$ cat src/rtl/time_disp_pkg.sv
// rtl/time_disp_pkg.sv - glyph codes, dimensions and font table for the time overlay
package time_disp_pkg;

  localparam logic [3:0] GLYPH_COLON = 4'd10;
  localparam logic [3:0] GLYPH_BLANK = 4'd11;
  localparam int         GLYPH_W     = 8;
  localparam int         GLYPH_H     = 16;

  // Seven-segment style outline of a digit: {a, b, c, d, e, f, g}
  function automatic logic [6:0] digit_segments(input logic [3:0] d);
    logic [6:0] s;
    case (d)
      4'd0:    s = 7'b1111110;
      4'd1:    s = 7'b0110000;
      4'd2:    s = 7'b1101101;
      4'd3:    s = 7'b1111001;
      4'd4:    s = 7'b0110011;
      4'd5:    s = 7'b1011011;
      4'd6:    s = 7'b1011111;
      4'd7:    s = 7'b1110000;
      4'd8:    s = 7'b1111111;
      4'd9:    s = 7'b1111011;
      default: s = 7'b0000000;
    endcase
    return s;
  endfunction

  // Font table: one 8-pixel row of a 8x16 glyph, bit 7 leftmost.
  // Rows 0, 1, 14 and 15 stay empty so adjacent glyphs never touch.
  function automatic logic [7:0] font_row(input logic [3:0] code, input logic [3:0] row);
    logic [6:0] s;
    logic [7:0] r;
    logic [7:0] upper_sides;
    logic [7:0] lower_sides;
    r           = 8'h00;
    s           = digit_segments(code);
    upper_sides = (s[1] ? 8'h60 : 8'h00) | (s[5] ? 8'h06 : 8'h00);
    lower_sides = (s[2] ? 8'h60 : 8'h00) | (s[4] ? 8'h06 : 8'h00);
    if (code == GLYPH_COLON) begin
      if (row == 4'd4 || row == 4'd5 || row == 4'd10 || row == 4'd11) r = 8'h18;
    end else if (code <= 4'd9) begin
      case (row)
        4'd2:                      r = s[6] ? 8'h7E : 8'h00;
        4'd3, 4'd4, 4'd5, 4'd6:    r = upper_sides;
        4'd7:                      r = s[0] ? 8'h7E : upper_sides;
        4'd8, 4'd9, 4'd10, 4'd11,
        4'd12:                     r = lower_sides;
        4'd13:                     r = s[3] ? 8'h7E : 8'h00;
        default:                   r = 8'h00;
      endcase
    end
    return r;
  endfunction

  // A snapshot nibble that is not valid BCD renders as an empty cell
  function automatic logic [3:0] digit_code(input logic [3:0] d);
    return (d > 4'd9) ? GLYPH_BLANK : d;
  endfunction

endpackage

$ cat src/rtl/digit_font_rom.sv
// rtl/digit_font_rom.sv - registered glyph row lookup, pipeline stage 2
module digit_font_rom
  import time_disp_pkg::*;
(
  input  logic       clk,
  input  logic [3:0] code,
  input  logic [3:0] row,
  output logic [7:0] bits
);

  // One-cycle font lookup; downstream gating makes a reset here unnecessary
  always_ff @(posedge clk) begin
    bits <= font_row(code, row);
  end

endmodule

$ cat src/rtl/time_overlay_render.sv
// rtl/time_overlay_render.sv - HH:MM:SS text overlay with sync delay line
module time_overlay_render
  import time_disp_pkg::*;
#(
  parameter int          ORIGIN_X   = 256,
  parameter int          ORIGIN_Y   = 224,
  parameter int          SCALE_LOG2 = 1,   // 0..2 only
  parameter int          LATCH_Y    = 480,
  parameter logic [11:0] FG_COLOR   = 12'hFFF,
  parameter logic [11:0] BG_COLOR   = 12'h000
) (
  input  logic        clk,
  input  logic        reset,
  input  logic [9:0]  pixel_x,
  input  logic [9:0]  pixel_y,
  input  logic        video_on,
  input  logic        hsync_in,
  input  logic        vsync_in,
  input  logic [3:0]  hours_tens,
  input  logic [3:0]  hours_units,
  input  logic [3:0]  minutes_tens,
  input  logic [3:0]  minutes_units,
  input  logic [3:0]  seconds_tens,
  input  logic [3:0]  seconds_units,
  output logic [11:0] rgb,
  output logic        hsync_out,
  output logic        vsync_out
);

  localparam int          CW   = GLYPH_W << SCALE_LOG2;
  localparam int          CH   = GLYPH_H << SCALE_LOG2;
  localparam logic [10:0] X_LO = 11'(ORIGIN_X);
  localparam logic [10:0] X_HI = 11'(ORIGIN_X + 8 * CW);
  localparam logic [10:0] Y_LO = 11'(ORIGIN_Y);
  localparam logic [10:0] Y_HI = 11'(ORIGIN_Y + CH);

  logic [3:0] snap_ht, snap_hu, snap_mt, snap_mu, snap_st, snap_su;

  logic [9:0] dx, dy;
  logic       in_box_next;
  logic [2:0] slot_next, col_next;
  logic [3:0] row_next;

  logic       in_box_1, video_on_1, hsync_1, vsync_1;
  logic [2:0] slot_1, col_1;
  logic [3:0] row_1;

  logic       in_box_2, video_on_2, hsync_2, vsync_2;
  logic [2:0] col_2;

  logic [3:0] glyph_code;
  logic [7:0] row_bits;
  logic       pixel_bit;

  // Frame snapshot in vertical blanking so the displayed time never tears
  always_ff @(posedge clk or posedge reset) begin
    if (reset) begin
      snap_ht <= '0; snap_hu <= '0;
      snap_mt <= '0; snap_mu <= '0;
      snap_st <= '0; snap_su <= '0;
    end else if (pixel_x == 10'd0 && pixel_y == 10'(LATCH_Y)) begin
      snap_ht <= hours_tens;   snap_hu <= hours_units;
      snap_mt <= minutes_tens; snap_mu <= minutes_units;
      snap_st <= seconds_tens; snap_su <= seconds_units;
    end
  end

  // Box-relative coordinates; scaling is a pure shift so no dividers appear
  always_comb begin
    dx          = pixel_x - 10'(ORIGIN_X);
    dy          = pixel_y - 10'(ORIGIN_Y);
    in_box_next = ({1'b0, pixel_x} >= X_LO) && ({1'b0, pixel_x} < X_HI) &&
                  ({1'b0, pixel_y} >= Y_LO) && ({1'b0, pixel_y} < Y_HI);
    slot_next   = 3'(dx >> (3 + SCALE_LOG2));
    col_next    = 3'(dx >> SCALE_LOG2);
    row_next    = 4'(dy >> SCALE_LOG2);
  end

  // Stage 1: geometry plus the delay line start; syncs idle high in reset
  always_ff @(posedge clk or posedge reset) begin
    if (reset) begin
      in_box_1   <= 1'b0;
      slot_1     <= '0;
      col_1      <= '0;
      row_1      <= '0;
      video_on_1 <= 1'b0;
      hsync_1    <= 1'b1;
      vsync_1    <= 1'b1;
    end else begin
      in_box_1   <= in_box_next;
      slot_1     <= slot_next;
      col_1      <= col_next;
      row_1      <= row_next;
      video_on_1 <= video_on;
      hsync_1    <= hsync_in;
      vsync_1    <= vsync_in;
    end
  end

  // Slot to glyph: H H : M M : S S
  always_comb begin
    glyph_code = GLYPH_BLANK;
    case (slot_1)
      3'd0:    glyph_code = digit_code(snap_ht);
      3'd1:    glyph_code = digit_code(snap_hu);
      3'd2:    glyph_code = GLYPH_COLON;
      3'd3:    glyph_code = digit_code(snap_mt);
      3'd4:    glyph_code = digit_code(snap_mu);
      3'd5:    glyph_code = GLYPH_COLON;
      3'd6:    glyph_code = digit_code(snap_st);
      3'd7:    glyph_code = digit_code(snap_su);
      default: glyph_code = GLYPH_BLANK;
    endcase
  end

  digit_font_rom u_font (
    .clk  (clk),
    .code (glyph_code),
    .row  (row_1),
    .bits (row_bits)
  );

  // Stage 2: carry the side signals alongside the ROM lookup
  always_ff @(posedge clk or posedge reset) begin
    if (reset) begin
      in_box_2   <= 1'b0;
      col_2      <= '0;
      video_on_2 <= 1'b0;
      hsync_2    <= 1'b1;
      vsync_2    <= 1'b1;
    end else begin
      in_box_2   <= in_box_1;
      col_2      <= col_1;
      video_on_2 <= video_on_1;
      hsync_2    <= hsync_1;
      vsync_2    <= vsync_1;
    end
  end

  // Bit 7 of the font row is the leftmost pixel of the cell
  always_comb begin
    pixel_bit = row_bits[3'd7 - col_2];
  end

  // Stage 3: colour select; blanking forces black regardless of glyph
  always_ff @(posedge clk or posedge reset) begin
    if (reset) begin
      rgb       <= 12'h000;
      hsync_out <= 1'b1;
      vsync_out <= 1'b1;
    end else begin
      if (!video_on_2)               rgb <= 12'h000;
      else if (in_box_2 && pixel_bit) rgb <= FG_COLOR;
      else                           rgb <= BG_COLOR;
      hsync_out <= hsync_2;
      vsync_out <= vsync_2;
    end
  end

endmodule

$ cat config.mk
export PLATFORM = ihp-sg13g2
export DESIGN_NAME = time_overlay_render
export DESIGN_NICKNAME = d
export VERILOG_FILES = /design/src/rtl/time_disp_pkg.sv /design/src/rtl/digit_font_rom.sv /design/src/rtl/time_overlay_render.sv
export SDC_FILE = /design/constraint.sdc
export NUM_CORES = 1
export LEC_CHECK = 0
export BUFFER_PORTS_ARGS = -buffer_cell sg13g2_buf_4
export CORE_ASPECT_RATIO = 0.9
export CORE_MARGIN = 17
export CORE_UTILIZATION = 49
export DETAILED_ROUTE_END_ITERATION = 16
export GPL_TIMING_DRIVEN = 0
export PLACE_DENSITY = 0.72
export SYNTH_ARGS = -nofsm -noshare
export SYNTH_HDL_FRONTEND = slang
export SYNTH_SLANG_ARGS = --single-unit
$ cat constraint.sdc
create_clock -name clk -period 1.6 [get_ports clk]
set_input_delay 0.24 -clock clk [delete_from_list [all_inputs] [get_ports clk]]
set_output_delay 0.24 -clock clk [all_outputs]
set_load 0.05 [all_outputs]
**Word level (Yosys, flattened, before mapping)**

Memory sizes are Yosys's and may differ from the RTL's.
Cells that the tools add are included.

- Bits in read-only memories: 112
- Output and inout bits: 14
- Register bits: 67
- Logic and storage cells: 96
- Input port bits: 49
- Memories: 1

Memories:

| memory | words | width | read ports | clocked after memory_dff | wr ports | RTL line | RTL |
|---|---|---|---|---|---|---|---|
| (name not given) | 16 | 7 | 1 | 0 | 0 | time_disp_pkg.sv:12 | `case (d)` |

- Multiplexer cells: 22
- Bitwise gates (word level): 2
- Reduce and logical (&&, ||, !) cells: 13
- $add $sub $neg: 3
- Order comparisons: 12
- Equal/unequal tests: 21

Operators by type and width:

| kind | number |
|---|---|
| 8-bit case mux with 5 select lines | 1 |
| 4-bit == test (second input constant) | 7 |
| 7-bit two-way mux | 4 |
| 4-bit case mux with 7 select lines | 1 |
| 4-bit > comparator (second input constant) | 6 |
| 12-bit two-way mux | 2 |
| 4-bit two-way mux | 6 |
| 8-bit two-way mux | 3 |
| 10-bit by 9-bit < comparator with 1-bit output (second input constant) | 2 |
| 4-bit by 3-bit == test with 1-bit output (second input constant) | 4 |
| 8-bit bitwise OR | 2 |
| 3-bit == test (second input constant) | 4 |
| 10-bit by 9-bit == test with 1-bit output (second input constant) | 1 |
| 10-bit by 8-bit >= comparator with 1-bit output (second input constant) | 1 |
| 10-bit by 9-bit >= comparator with 1-bit output (second input constant) | 1 |
| 10-bit logical NOT | 1 |
| 4-bit by 2-bit == test with 1-bit output (second input constant) | 2 |
| 7-bit by 1-bit subtractor with 7-bit output (second input constant) | 1 |
| 3-bit by 2-bit == test with 1-bit output (second input constant) | 2 |
| 3-bit two-way mux | 2 |
| 1-bit logical AND | 5 |
| 5-bit two-way mux | 1 |
| 5-bit OR reduction | 1 |
| 5-bit by 1-bit subtractor with 5-bit output (second input constant) | 1 |
| 10 further kinds | 12 |

**Depth between registers and ports, before layout**

Gate-level depths: netlist (run 1).
An unclocked memory read counts as a cell.

- Word-level depth: 10
- Gate-level depth with buffers: 10

**Modules after synthesis**

A second synthesis (run 1) with hierarchy kept.

- Cells, all modules: 235
- Area total of the unflattened synthesis: 4470.5 um^2

By module, submodules not included:

| module | cells an instance | times used | area an instance (um^2) |
|---|---|---|---|
| time_overlay_render | 173 | 1 | 3792.0 |
| digit_font_rom | 62 | 1 | 678.5 |

**Worst setup path after synthesis (run 1)**

OpenSTA, ideal clock, no wires.

- Kind: register -> register
- Start point: register slot_1[1]
- End point: register u_font.bits[5]
- Cell stages (with the launch flop): 9
- Data required time: 1.471 ns
- Path slack: 0.266 ns
- Arrival time: 1.205 ns
- Cells stage by stage: dfrbpq_1 or2_2 a21o_1 nand4_1 a221oi_1 xor2_1 a221oi_1 a21oi_1 nand3_1

- Word-level cells in the longest chain between the ends: 10
- Elaborated cells on any way between the ends: 23
- Classes of those cells: order compare (1); eq/ne (8); mux (9); bitwise (2); reduce/logical (2); memory (1)

Ends and longest elaborated chain:

| what | RTL line | RTL |
|---|---|---|
| start: declaration | time_overlay_render.sv:45 | `logic [2:0] slot_1, col_1;` |
| start signal: assignment | time_overlay_render.sv:91 | `slot_1 <= slot_next;` |
| 3-bit == test / 3-bit by 2-bit == test with 1-bit output (equally long branches) | time_overlay_render.sv:103 | `case (slot_1)` |
| 2-bit OR reduction (no source line) | - |  |
| 4-bit case mux with 7 select lines (*) | time_overlay_render.sv:103 |  |
| memory read 16 x 7 bit | - |  |
| 7-bit two-way mux | time_disp_pkg.sv:37 | `upper_sides = (s[1] ? 8'h60 : 8'h00) \| (s[5] ? 8'h06 : 8'h00);` |
| 8-bit bitwise OR | time_disp_pkg.sv:37 |  |
| 8-bit two-way mux | time_disp_pkg.sv:45 | `4'd7: r = s[0] ? 8'h7E : upper_sides;` |
| 8-bit case mux with 5 select lines | time_disp_pkg.sv:42 | `case (row)` |
| 8-bit two-way mux | time_disp_pkg.sv:41 | `end else if (code <= 4'd9) begin` |
| 8-bit two-way mux (*) | time_disp_pkg.sv:39 | `if (code == GLYPH_COLON) begin` |
| end signal: assignment | digit_font_rom.sv:13 | `bits <= font_row(code, row);` |
| end: declaration | digit_font_rom.sv:8 | `output logic [7:0] bits` |

Every way passes the cells marked *; elsewhere a longest branch is shown, timed or not.
A chain may end at the register's enable or synchronous reset.

**Worst setup path in the final report (run 1)**

- Start point: register slot_1[2]
- End point: register u_font.bits[5]

Same word-level chain as after synthesis.

==> flow_summary.toml, run 1 <==
[floorplan]
design.core.area_sq_mm = 0.00860
die_area_sq_mm = 0.0164
die_h_um = 123
io_pins = 63
tapCellCount = 0
die_w_um = 133
initial_core_util_pct = 50.5
rows = 23

[clock_network]
cts_tree = "built"
ctsHtreeMaxLevel = 3
worst_setup_hold_path_clk_slew_ns = 0.05
holdBufCountCts = 0
cts-root-buf = "buf_4"
cts_buffers = 9
clock_path_buffers = 2
cts_sinks = 51
insertion_delay_ns = 0.23

[global_routing]
grt_start_max_net_pins = 9
first_global_vias = 2013
grt.overflow.total = 0
antenna_found_initial = 0
grt_pass1_wl_um = 13100
grt_usage_pct = 7.22

[timing]
period_needed_ns = 1.51
setup_viol = 0
finalCritPeriodShare_pct = 94.4
skew_ns = 0.00527
hold_viol_final = 0
slew_headroom_pct = 90.4
clock.fmax_mhz = 662
drv_slew = 0
drv_fanout = 0
worst_pin_slew_ns = 0.242
setup-tns-final_ns = 0
grt_setup_unrepaired = "true"

[critical_path]
critPathKind = "reg -> reg"
path_cells = "buf_8, buf_2, nor2b_2, nand3b_1, a21oi_1, a221oi_1, buf_8, nor2_1, a221oi_1, a21oi_1, nand3_1"
arrival_ns = 1.62
crit_fanout = 8
timing.critical_path.buf_inv = 3
slowest_stage = "dfrbpq_1"
required_ns = 1.71
crit_family = "compound AO/OA/AOI/OAI gates"
worstSetupStartpointType = "flop"
critPathMaxStageDelay_ns = 0.20
critPathCaptureType = "flop"

[placed_design]
port_buffers = 62
dpl.cell_count = 304
gp_congestion = 0.474
dpl.hpwl_um = 6530

[route]
wl_per_cell_um = 25.0
routed_via_density = 5.87
num_vias = 1914
route.final.wire_length_um = 8150
drc = 0
drt_iter0_drc = 103
postRouteAntennaNets = 0
first_pass_iters = 4

[pwr]
cellLeakagePower_nw = 226
power.density_mw_per_mm2 = 426
ir_drop_uv = 3840
p_int_w = 0.00204
p_comb_share_pct = 7.3
switching_share_pct = 14.5
p_clk_share_pct = 19.8
p_sw_w = 0.000347
power_frac_seq_pct = 72.8

[final_layout]
fin_nets = 372
drive_gt1_share_pct = 27.9
syn_to_final_growth_pct = 29.1
diodes = 0
final_cells = 326

[hold_path]
hold_path.class = "in -> reg"

[synth]
ys_seq_area_share_pct = 57.5
synth.cell_area_sq_mm = 0.00434
syn_inst = 224
synth-main-ff-cell = "dfrbpq_1"
synth.ff_latch_count = 51
synth_top_area_cell = "dfrbpq_1"
synth.top_cell.area_share_pct = 57.5
synth_cell_type_count = 30
synth_warnings = 1
yosys-top-cells-count = "51 x dfrbpq_1, 23 x mux2_1, 17 x o21ai_1"
syn_avg_cell_area_sq_um = 19.4
synth.top_cells.by_area = "dfrbpq_1 58%, mux2_1 9.6%, o21ai_1 3.6%, a21oi_1 2.9%, nand4_1 2.3%"
yosysMostFrequentCell = "dfrbpq_1"

[outcome]
status = "finished, final reports clean"

[flow_run]
maxCapViolCount = 0
-- final cells by class --
cell class | instances | area (sq um)
clock buffer | 9 | 131
multi-input combinational | 138 | 1560
fill | 423 | 2990
clock inverter | 5 | 27.2
timing repair buffer | 86 | 1090
tie | 3 | 21.8
buffer | 18 | 189
sequential | 51 | 2500
inverter | 16 | 88.9
-- layer usage --
layer | vias up | GRT usage, % | wire, um
Metal5 | - | 0 | 42
Metal4 | 5 | 0 | 249
Metal3 | 47 | 10.8 | 3360
Metal2 | 837 | 19.0 | 4490
Metal1 | 1025 | - | -
-- state kept, by name, indices dropped and copies added, names as in the netlist, 3 cells and up --
name and flops:
col_1 3, snap_hu 4, u_font.bits 3, snap_mu 4, snap_su 4, snap_st 4
snap_mt 4, col_2 3, snap_ht 4, slot_1 3, row_1 4
-- power groups by stage --
stage	clock network (W)	logic (W)	registers [W]
after detailed placement	0	0.000167	0.00176
after floorplan	0	0.0000749	0.00176
after global placement	0	0.000156	0.00176
after CTS	0.000498	0.000172	0.00174
final	0.000474	0.000175	0.00174
after global routing	0.000542	0.000191	0.00174
-- logic make-up (layout without fill, tap and decap cells) --
family / count (synthesis) / in the layout / synth area share (%)
other: 1 / 3 / 0.167
flip-flops: 51 / 51 / 57.5
multiplexers: 25 / 25 / 10.5
XOR/XNOR: 2 / 2 / 0.669
buffers and inverters: 34 / 134 / 6.39
AND/OR/NAND/NOR: 68 / 68 / 14.6
AO/OA/AOI/OAI: 43 / 43 / 10.1
-- cells in the final DEF, fill, tap and decap left out, drive strengths merged --
master and n:
nor4 5, nand3 7, buf 113, xor2 2
and3 1, nor3 4, nor2b 4, mux2 25
nor2 12, a22oi 3, or2 3, o21ai 17
tiehi 3, inv 21, a221oi 5, nand2 10
a21oi 14, nand3b 6, dfrbpq 51, and2 1
a21o 4, nand4 9, nand2b 6
-- final timing paths --
check,startpoint,endpoint,slack (ns),cells past startpoint
hold reg to reg,hsync_2,hsync_out,0.19,0
hold / removal,pixel_y[3],row_1[2],0.1,1
setup / recovery,slot_1[2],u_font.bits[5],0.09,11
setup reg to reg,slot_1[2],u_font.bits[5],0.09,11
max in group asynchronous,reset,video_on_1,0.60,5
min in group asynchronous,reset,snap_su[0],0.29,2
-- metrics by stage --
step | power [W] | worst slack, ns | utilization (%) | instance area, sq um | hold WS [ns]
final | 0.00239 | 0.0890 | 65.2 | 5610 | 0.0986
after detailed placement | 0.00193 | -0.210 | 62.5 | 5370 | 0.184
after global routing | 0.00247 | -0.0383 | 65.2 | 5610 | 0.0596
after floorplan | 0.00183 | 0.266 | - | 4360 | 0.184
after global placement | 0.00192 | -0.0159 | 61.1 | 5260 | 0.184
after CTS | 0.00241 | 0.0135 | 64.8 | 5570 | 0.0793
-- timing repair --
action,CTS,global route
gates cloned,0,0
setup endpoints to repair,3,13
gates resized for setup,1,7
pin swaps,2,3
setup buffers,5,3
Power figures use the tool's default switching activity.
==> inputs of run 2 (changes only) <==
- ABC_AREA: default -> 1
==> flow_summary.toml, run 2 <==
[outcome]
status = "finished, final reports clean"

[final_layout]
layout_commonest_cell = "buf_4"
fillers = 434
regArea_sq_mm = 0.00250
fin_nets = 393
syn_to_final_growth_pct = 25.9
drive_gt1_share_pct = 27.7
layout_common_cells = "71 x buf_4, 51 x dfrbpq_1, 31 x nand2_1"
fin_util_pct = 64.6
diodes = 0
multi_input_area_sq_mm = 0.00168

[synth]
synth.top_cells.by_area = "dfrbpq_1 56%, mux2_1 9.8%, nand2_1 5.1%, nor2_1 4.1%, nand2b_1 3.3%"
ys_seq_area_share_pct = 56.1
yosys-top-cells-count = "51 x dfrbpq_1, 31 x nand2_1, 25 x inv_1, 25 x nor2_1, 24 x mux2_1"
synth_top_area_cell = "dfrbpq_1"
syn_inst = 258
synth_warnings = 1
synth-main-ff-cell = "dfrbpq_1"
synth.ff_latch_count = 51
yosysMostFrequentCell = "dfrbpq_1"
synth.cell_area_sq_mm = 0.00445
synth_cell_type_count = 23
syn_avg_cell_area_sq_um = 17.3
synth.top_cell.area_share_pct = 56.1

[critical_path]
arrival_ns = 1.41
crit_fanout = 6
critPathCaptureType = "flop"
required_ns = 1.70
reg2reg_depth = 11
critPathKind = "reg -> reg"
worstSetupStartpoint = "slot_1[2]"
r2r-start = "slot_1[2]"
worstSetupStartpointType = "flop"

[clock_network]
holdBufCountCts = 0
cts_resized = 0
cts_sinks = 51
cts_setup_buffers = 0
clock_path_buffers = 2
cts_tree = "built"
cts-root-buf = "buf_4"
worst_setup_hold_path_clk_slew_ns = 0.05
insertion_delay_ns = 0.23
cts_buffers = 9
ctsHtreeMaxLevel = 3

[timing]
hold_viol_final = 0
period_needed_ns = 1.31
grt_setup_unrepaired = "false"
slew_headroom_pct = 90.0
fin_ws_ns = 0.288
finalCritPeriodShare_pct = 82.0
setup_viol = 0
skew_ns = 0.00771
drv_slew = 0
worst_pin_slew_ns = 0.251
drv_fanout = 0
clock.fmax_mhz = 762

[floorplan]
rows = 23
initial_core_util_pct = 51.3
tapCellCount = 0
die_w_um = 135
io_pins = 63
design.core.area_sq_mm = 0.00868
die_area_sq_mm = 0.0167
die_h_um = 124

[placed_design]
dpl.hpwl_um = 6120
dp_slack_ns = 0.0764
port_buffers = 62
gp_congestion = 0.493

[route]
drc = 0
wl_per_cell_um = 21.7
first_pass_iters = 4
routed_via_density = 5.31
num_vias = 1842
postRouteAntennaNets = 0
route.final.wire_length_um = 7520
drt_iter0_drc = 56

[global_routing]
antenna_found_initial = 0
first_global_vias = 2053
use_metal3_pct = 11.0
busiest_layer = "Metal2"
grt_start_max_net_pins = 9
use_metal2_pct = 16.7
grt_use_metal4_pct = 0
grt_pass1_wl_um = 12600
grt.overflow.total = 0
grt_usage_pct = 6.78

[pwr]
p_sw_w = 0.000343
power.density_mw_per_mm2 = 424
p_clk_share_pct = 20.3
power_frac_seq_pct = 73.5
p_comb_share_pct = 6.3
cellLeakagePower_nw = 230
p_int_w = 0.00203
ir_drop_uv = 3130
switching_share_pct = 14.4

[hold_path]
hold_path.class = "in -> reg"
min-delay-start = "pixel_x[3]"
worstHoldPathCells = 1

[flow_run]
maxCapViolCount = 0
[run 2: per-stage QoR]
step / hold WS, ns / TNS, ns / total power [W] / instance area [sq um] / instances
after floorplan: 0.184 / 0 / 0.00183 / 4470 / 260
after global placement: 0.184 / -1.15 / 0.00191 / 5370 / 322
after detailed placement: 0.184 / 0 / 0.00192 / 5450 / 333
after CTS: 0.0824 / 0 / 0.00240 / 5610 / 347
after global routing: 0.0577 / 0 / 0.00247 / 5610 / 347
final: 0.0985 / 0 / 0.00238 / 5610 / 347
[run 2: cell type report]
class	count	area share [%]
sequential	51	44.6
multi-input combinational	165	30.0
clock buffer	9	2.33
timing repair buffer	73	17.5
clock inverter	5	0.485
inverter	27	2.82
tie	3	0.388
buffer	14	1.91
[run 2: cell families (layout without fill, tap and decap cells)]
logic type | count (synthesis) | after routing | synth area share, %
and+or+nand+nor | 120 | 120 | 23.3
DFF | 51 | 51 | 56.1
buffers and inverters | 41 | 128 | 5.95
muxes | 24 | 24 | 9.78
AOI/OAI and AO/OA | 21 | 21 | 4.77
other | 1 | 3 | 0.163
[run 2: path summary, 6_finish.rpt]
path                       slack (ns)        endpoint
min                               0.1        col_1[2]
min in group asynchronous        0.48      snap_st[0]
max                              0.29  u_font.bits[3]
max in group asynchronous        0.81      snap_st[2]
max reg2reg                      0.29  u_font.bits[3]
min reg2reg                      0.19       vsync_out
[run 2: power by group through the flow]
| stage | Combinational (W) | Clock (W) | Sequential, W |
|---|---|---|---|
| 2_1_floorplan | 0.0000643 | 0 | 0.00177 |
| 3_3_place_gp | 0.000142 | 0 | 0.00177 |
| 3_5_place_dp | 0.000150 | 0 | 0.00177 |
| 4_1_cts | 0.000150 | 0.000505 | 0.00175 |
| 5_1_grt | 0.000165 | 0.000555 | 0.00175 |
| 6_report | 0.000150 | 0.000482 | 0.00175 |
[run 2: metal layers]
metal,up-vias,wire [um]
Metal2,782,3990
Metal4,0,105
Metal1,1043,-
Metal3,17,3420
Metal5,-,0
[run 2: critical path: stages, from the launching register on]
cell and delay (ns):
dfrbpq_1 0.27, inv_4 0.06, nand3_1 0.08, nor2_1 0.07, nor2_2 0.06, nand2_2 0.06
nor2_2 0.10, nand3_1 0.18, nand3_1 0.09, a21oi_2 0.07, nor2_2 0.07, nand3_1 0.07
==> inputs of run 3 (changes only) <==
- ABC_AREA: 1 -> 0
- CORE_UTILIZATION: 49 -> 48
- PLACE_DENSITY: 0.72 -> 0.74
- clock period: 1.6 -> 1.2 ns (I/O delays scaled with it)
==> flow_summary.toml, run 3 (same netlist as run 1, synthesis figures left out) <==
[outcome]
status = "finished, violations left"
failed_checks = "negative setup slack"

[placed_design]
port_buffers = 62
dpl.hpwl_um = 6450
gp_congestion = 0.473

[critical_path]
r2r-start = "slot_1[0]"
arrival_ns = 1.56
critPathKind = "reg -> reg"
critPathCaptureType = "flop"
worstSetupStartpointType = "flop"
required_ns = 1.32
worstSetupStartpoint = "slot_1[0]"
crit_fanout = 7

[floorplan]
initial_core_util_pct = 50.0
design.core.area_sq_mm = 0.00868
die_h_um = 124
die_area_sq_mm = 0.0167
die_w_um = 134
tapCellCount = 0
io_pins = 63
rows = 23

[clock_network]
worst_setup_hold_path_clk_slew_ns = 0.05
insertion_delay_ns = 0.23
clock_path_buffers = 2
cts_buffers = 9
cts-root-buf = "buf_4"
cts_sinks = 51
ctsHtreeMaxLevel = 3
cts_tree = "built"

[timing]
drv_slew = 0
drv_fanout = 0
finalCritPeriodShare_pct = 120
setup_viol = 3
slew_headroom_pct = 90.7
holdWs_ns = 0.0344
skew_ns = 0.00594
period_needed_ns = 1.44
hold_viol_final = 0
setup-tns-final_ns = -0.689
grt_setup_unrepaired = "true"
clock.fmax_mhz = 692
worst_pin_slew_ns = 0.232
fin_ws_ns = -0.245

[pwr]
power.density_mw_per_mm2 = 543
cellLeakagePower_nw = 221
ir_drop_uv = 5520

[final_layout]
fin_nets = 393
layout_common_cells = "72 x buf_4, 47 x buf_1, 43 x dfrbpq_1"
layout_commonest_cell = "buf_4"
drive_gt1_share_pct = 32.0
diodes = 0
syn_to_final_growth_pct = 36.6
fillers = 391

[route]
drc = 0
wl_metal2_um = 4950
wl_per_cell_um = 24.8
routed_via_density = 5.74
num_vias = 1992
route.final.wire_length_um = 8600
wl_metal3_um = 3450
drt_iter0_drc = 124
postRouteAntennaNets = 0
metal4_wirelength_um = 193
first_pass_iters = 4

[global_routing]
grt.overflow.total = 0
first_global_vias = 2140
antenna_found_initial = 0
grt_usage_pct = 7.53
grt_pass1_wl_um = 14000
grt_start_max_net_pins = 9

[flow_run]
maxCapViolCount = 0

[hold_path]
min-delay-start = "video_on"
hold_path.class = "in -> reg"
## run 3: changes by cell type in the layout (fill, tap and decap cells not counted), sizes merged, moves of 3 or more
cell	delta
inv	-11
nor2	-23
nand3b	+5
nand2	-29
nand2b	-10
nand3	-9
a22oi	+3
buf	+38
nand4	+7
a221oi	+3
o21ai	+11
a21o	+4
## run 3: stage by stage
stage,setup WS [ns],cells,total power [W],util [%],instance area [sq um]
floorplan,-0.112,226,0.00244,-,4360
global placement,-0.366,288,0.00256,60.6,5260
detailed placement,-0.548,304,0.00257,62.0,5380
CTS,-0.184,348,0.00323,67.7,5880
global route,-0.338,347,0.00333,68.4,5930
finish,-0.245,347,0.00322,68.4,5930
## run 3: timing repair
item | CTS | global route
cloned | 0 | 0
pin swaps | 13 | 8
endpoints found under the setup margin | 18 | 18
hold buffers | 0 | 0
resized for setup | 28 | 9
setup buffers | 31 | 3
## run 3: layout make-up
type,instances,area [sq um],share of cell area [%]
Buffer,17,178,3.00
Multi-Input combinational cell,138,1620,27.3
Tie cell,3,21.8,0.367
Inverter,16,90.7,1.53
Clock buffer,9,131,2.20
Timing Repair Buffer,108,1350,22.8
Clock inverter,5,27.2,0.459
Sequential cell,51,2510,42.4
## run 3: layer usage
| layer | track usage (%) | vias up | share of wire (%) |
|---|---|---|---|
| Metal5 | 0 | - | 0.10 |
| Metal4 | 0.220 | 2 | 2.2 |
| Metal3 | 10.8 | 47 | 40 |
| Metal2 | 20.2 | 873 | 58 |
| Metal1 | - | 1070 | - |
## run 3: final timing paths
path | to | slack [ns] | cells past startpoint
max | u_font.bits[1] | -0.24 | 11
min | video_on_1 | 0.03 | 1
max reg2reg | u_font.bits[1] | -0.24 | 11
min reg2reg | col_2[0] | 0.20 | 0
max in group asynchronous | col_1[1] | 0.36 | 5
min in group asynchronous | snap_su[0] | 0.16 | 2
## run 3: worst max-delay path: stages (launching register included)
cell	delay (ns)
dfrbpq_2	0.22
buf_8	0.09
buf_16	0.07
buf_1	0.07
o21ai_1	0.07
a221oi_1	0.21
buf_8	0.13
buf_2	0.08
mux2_1	0.16
nand3b_1	0.13
a21oi_2	0.08
a21oi_2	0.03
## run 3: power breakdown
group / internal (W) / switching (W) / total, W
Clock: 0.000289 / 0.000356 / 0.000645
Combinational: 0.000146 / 0.000111 / 0.000258
Sequential: 0.00230 / 0.0000173 / 0.00232
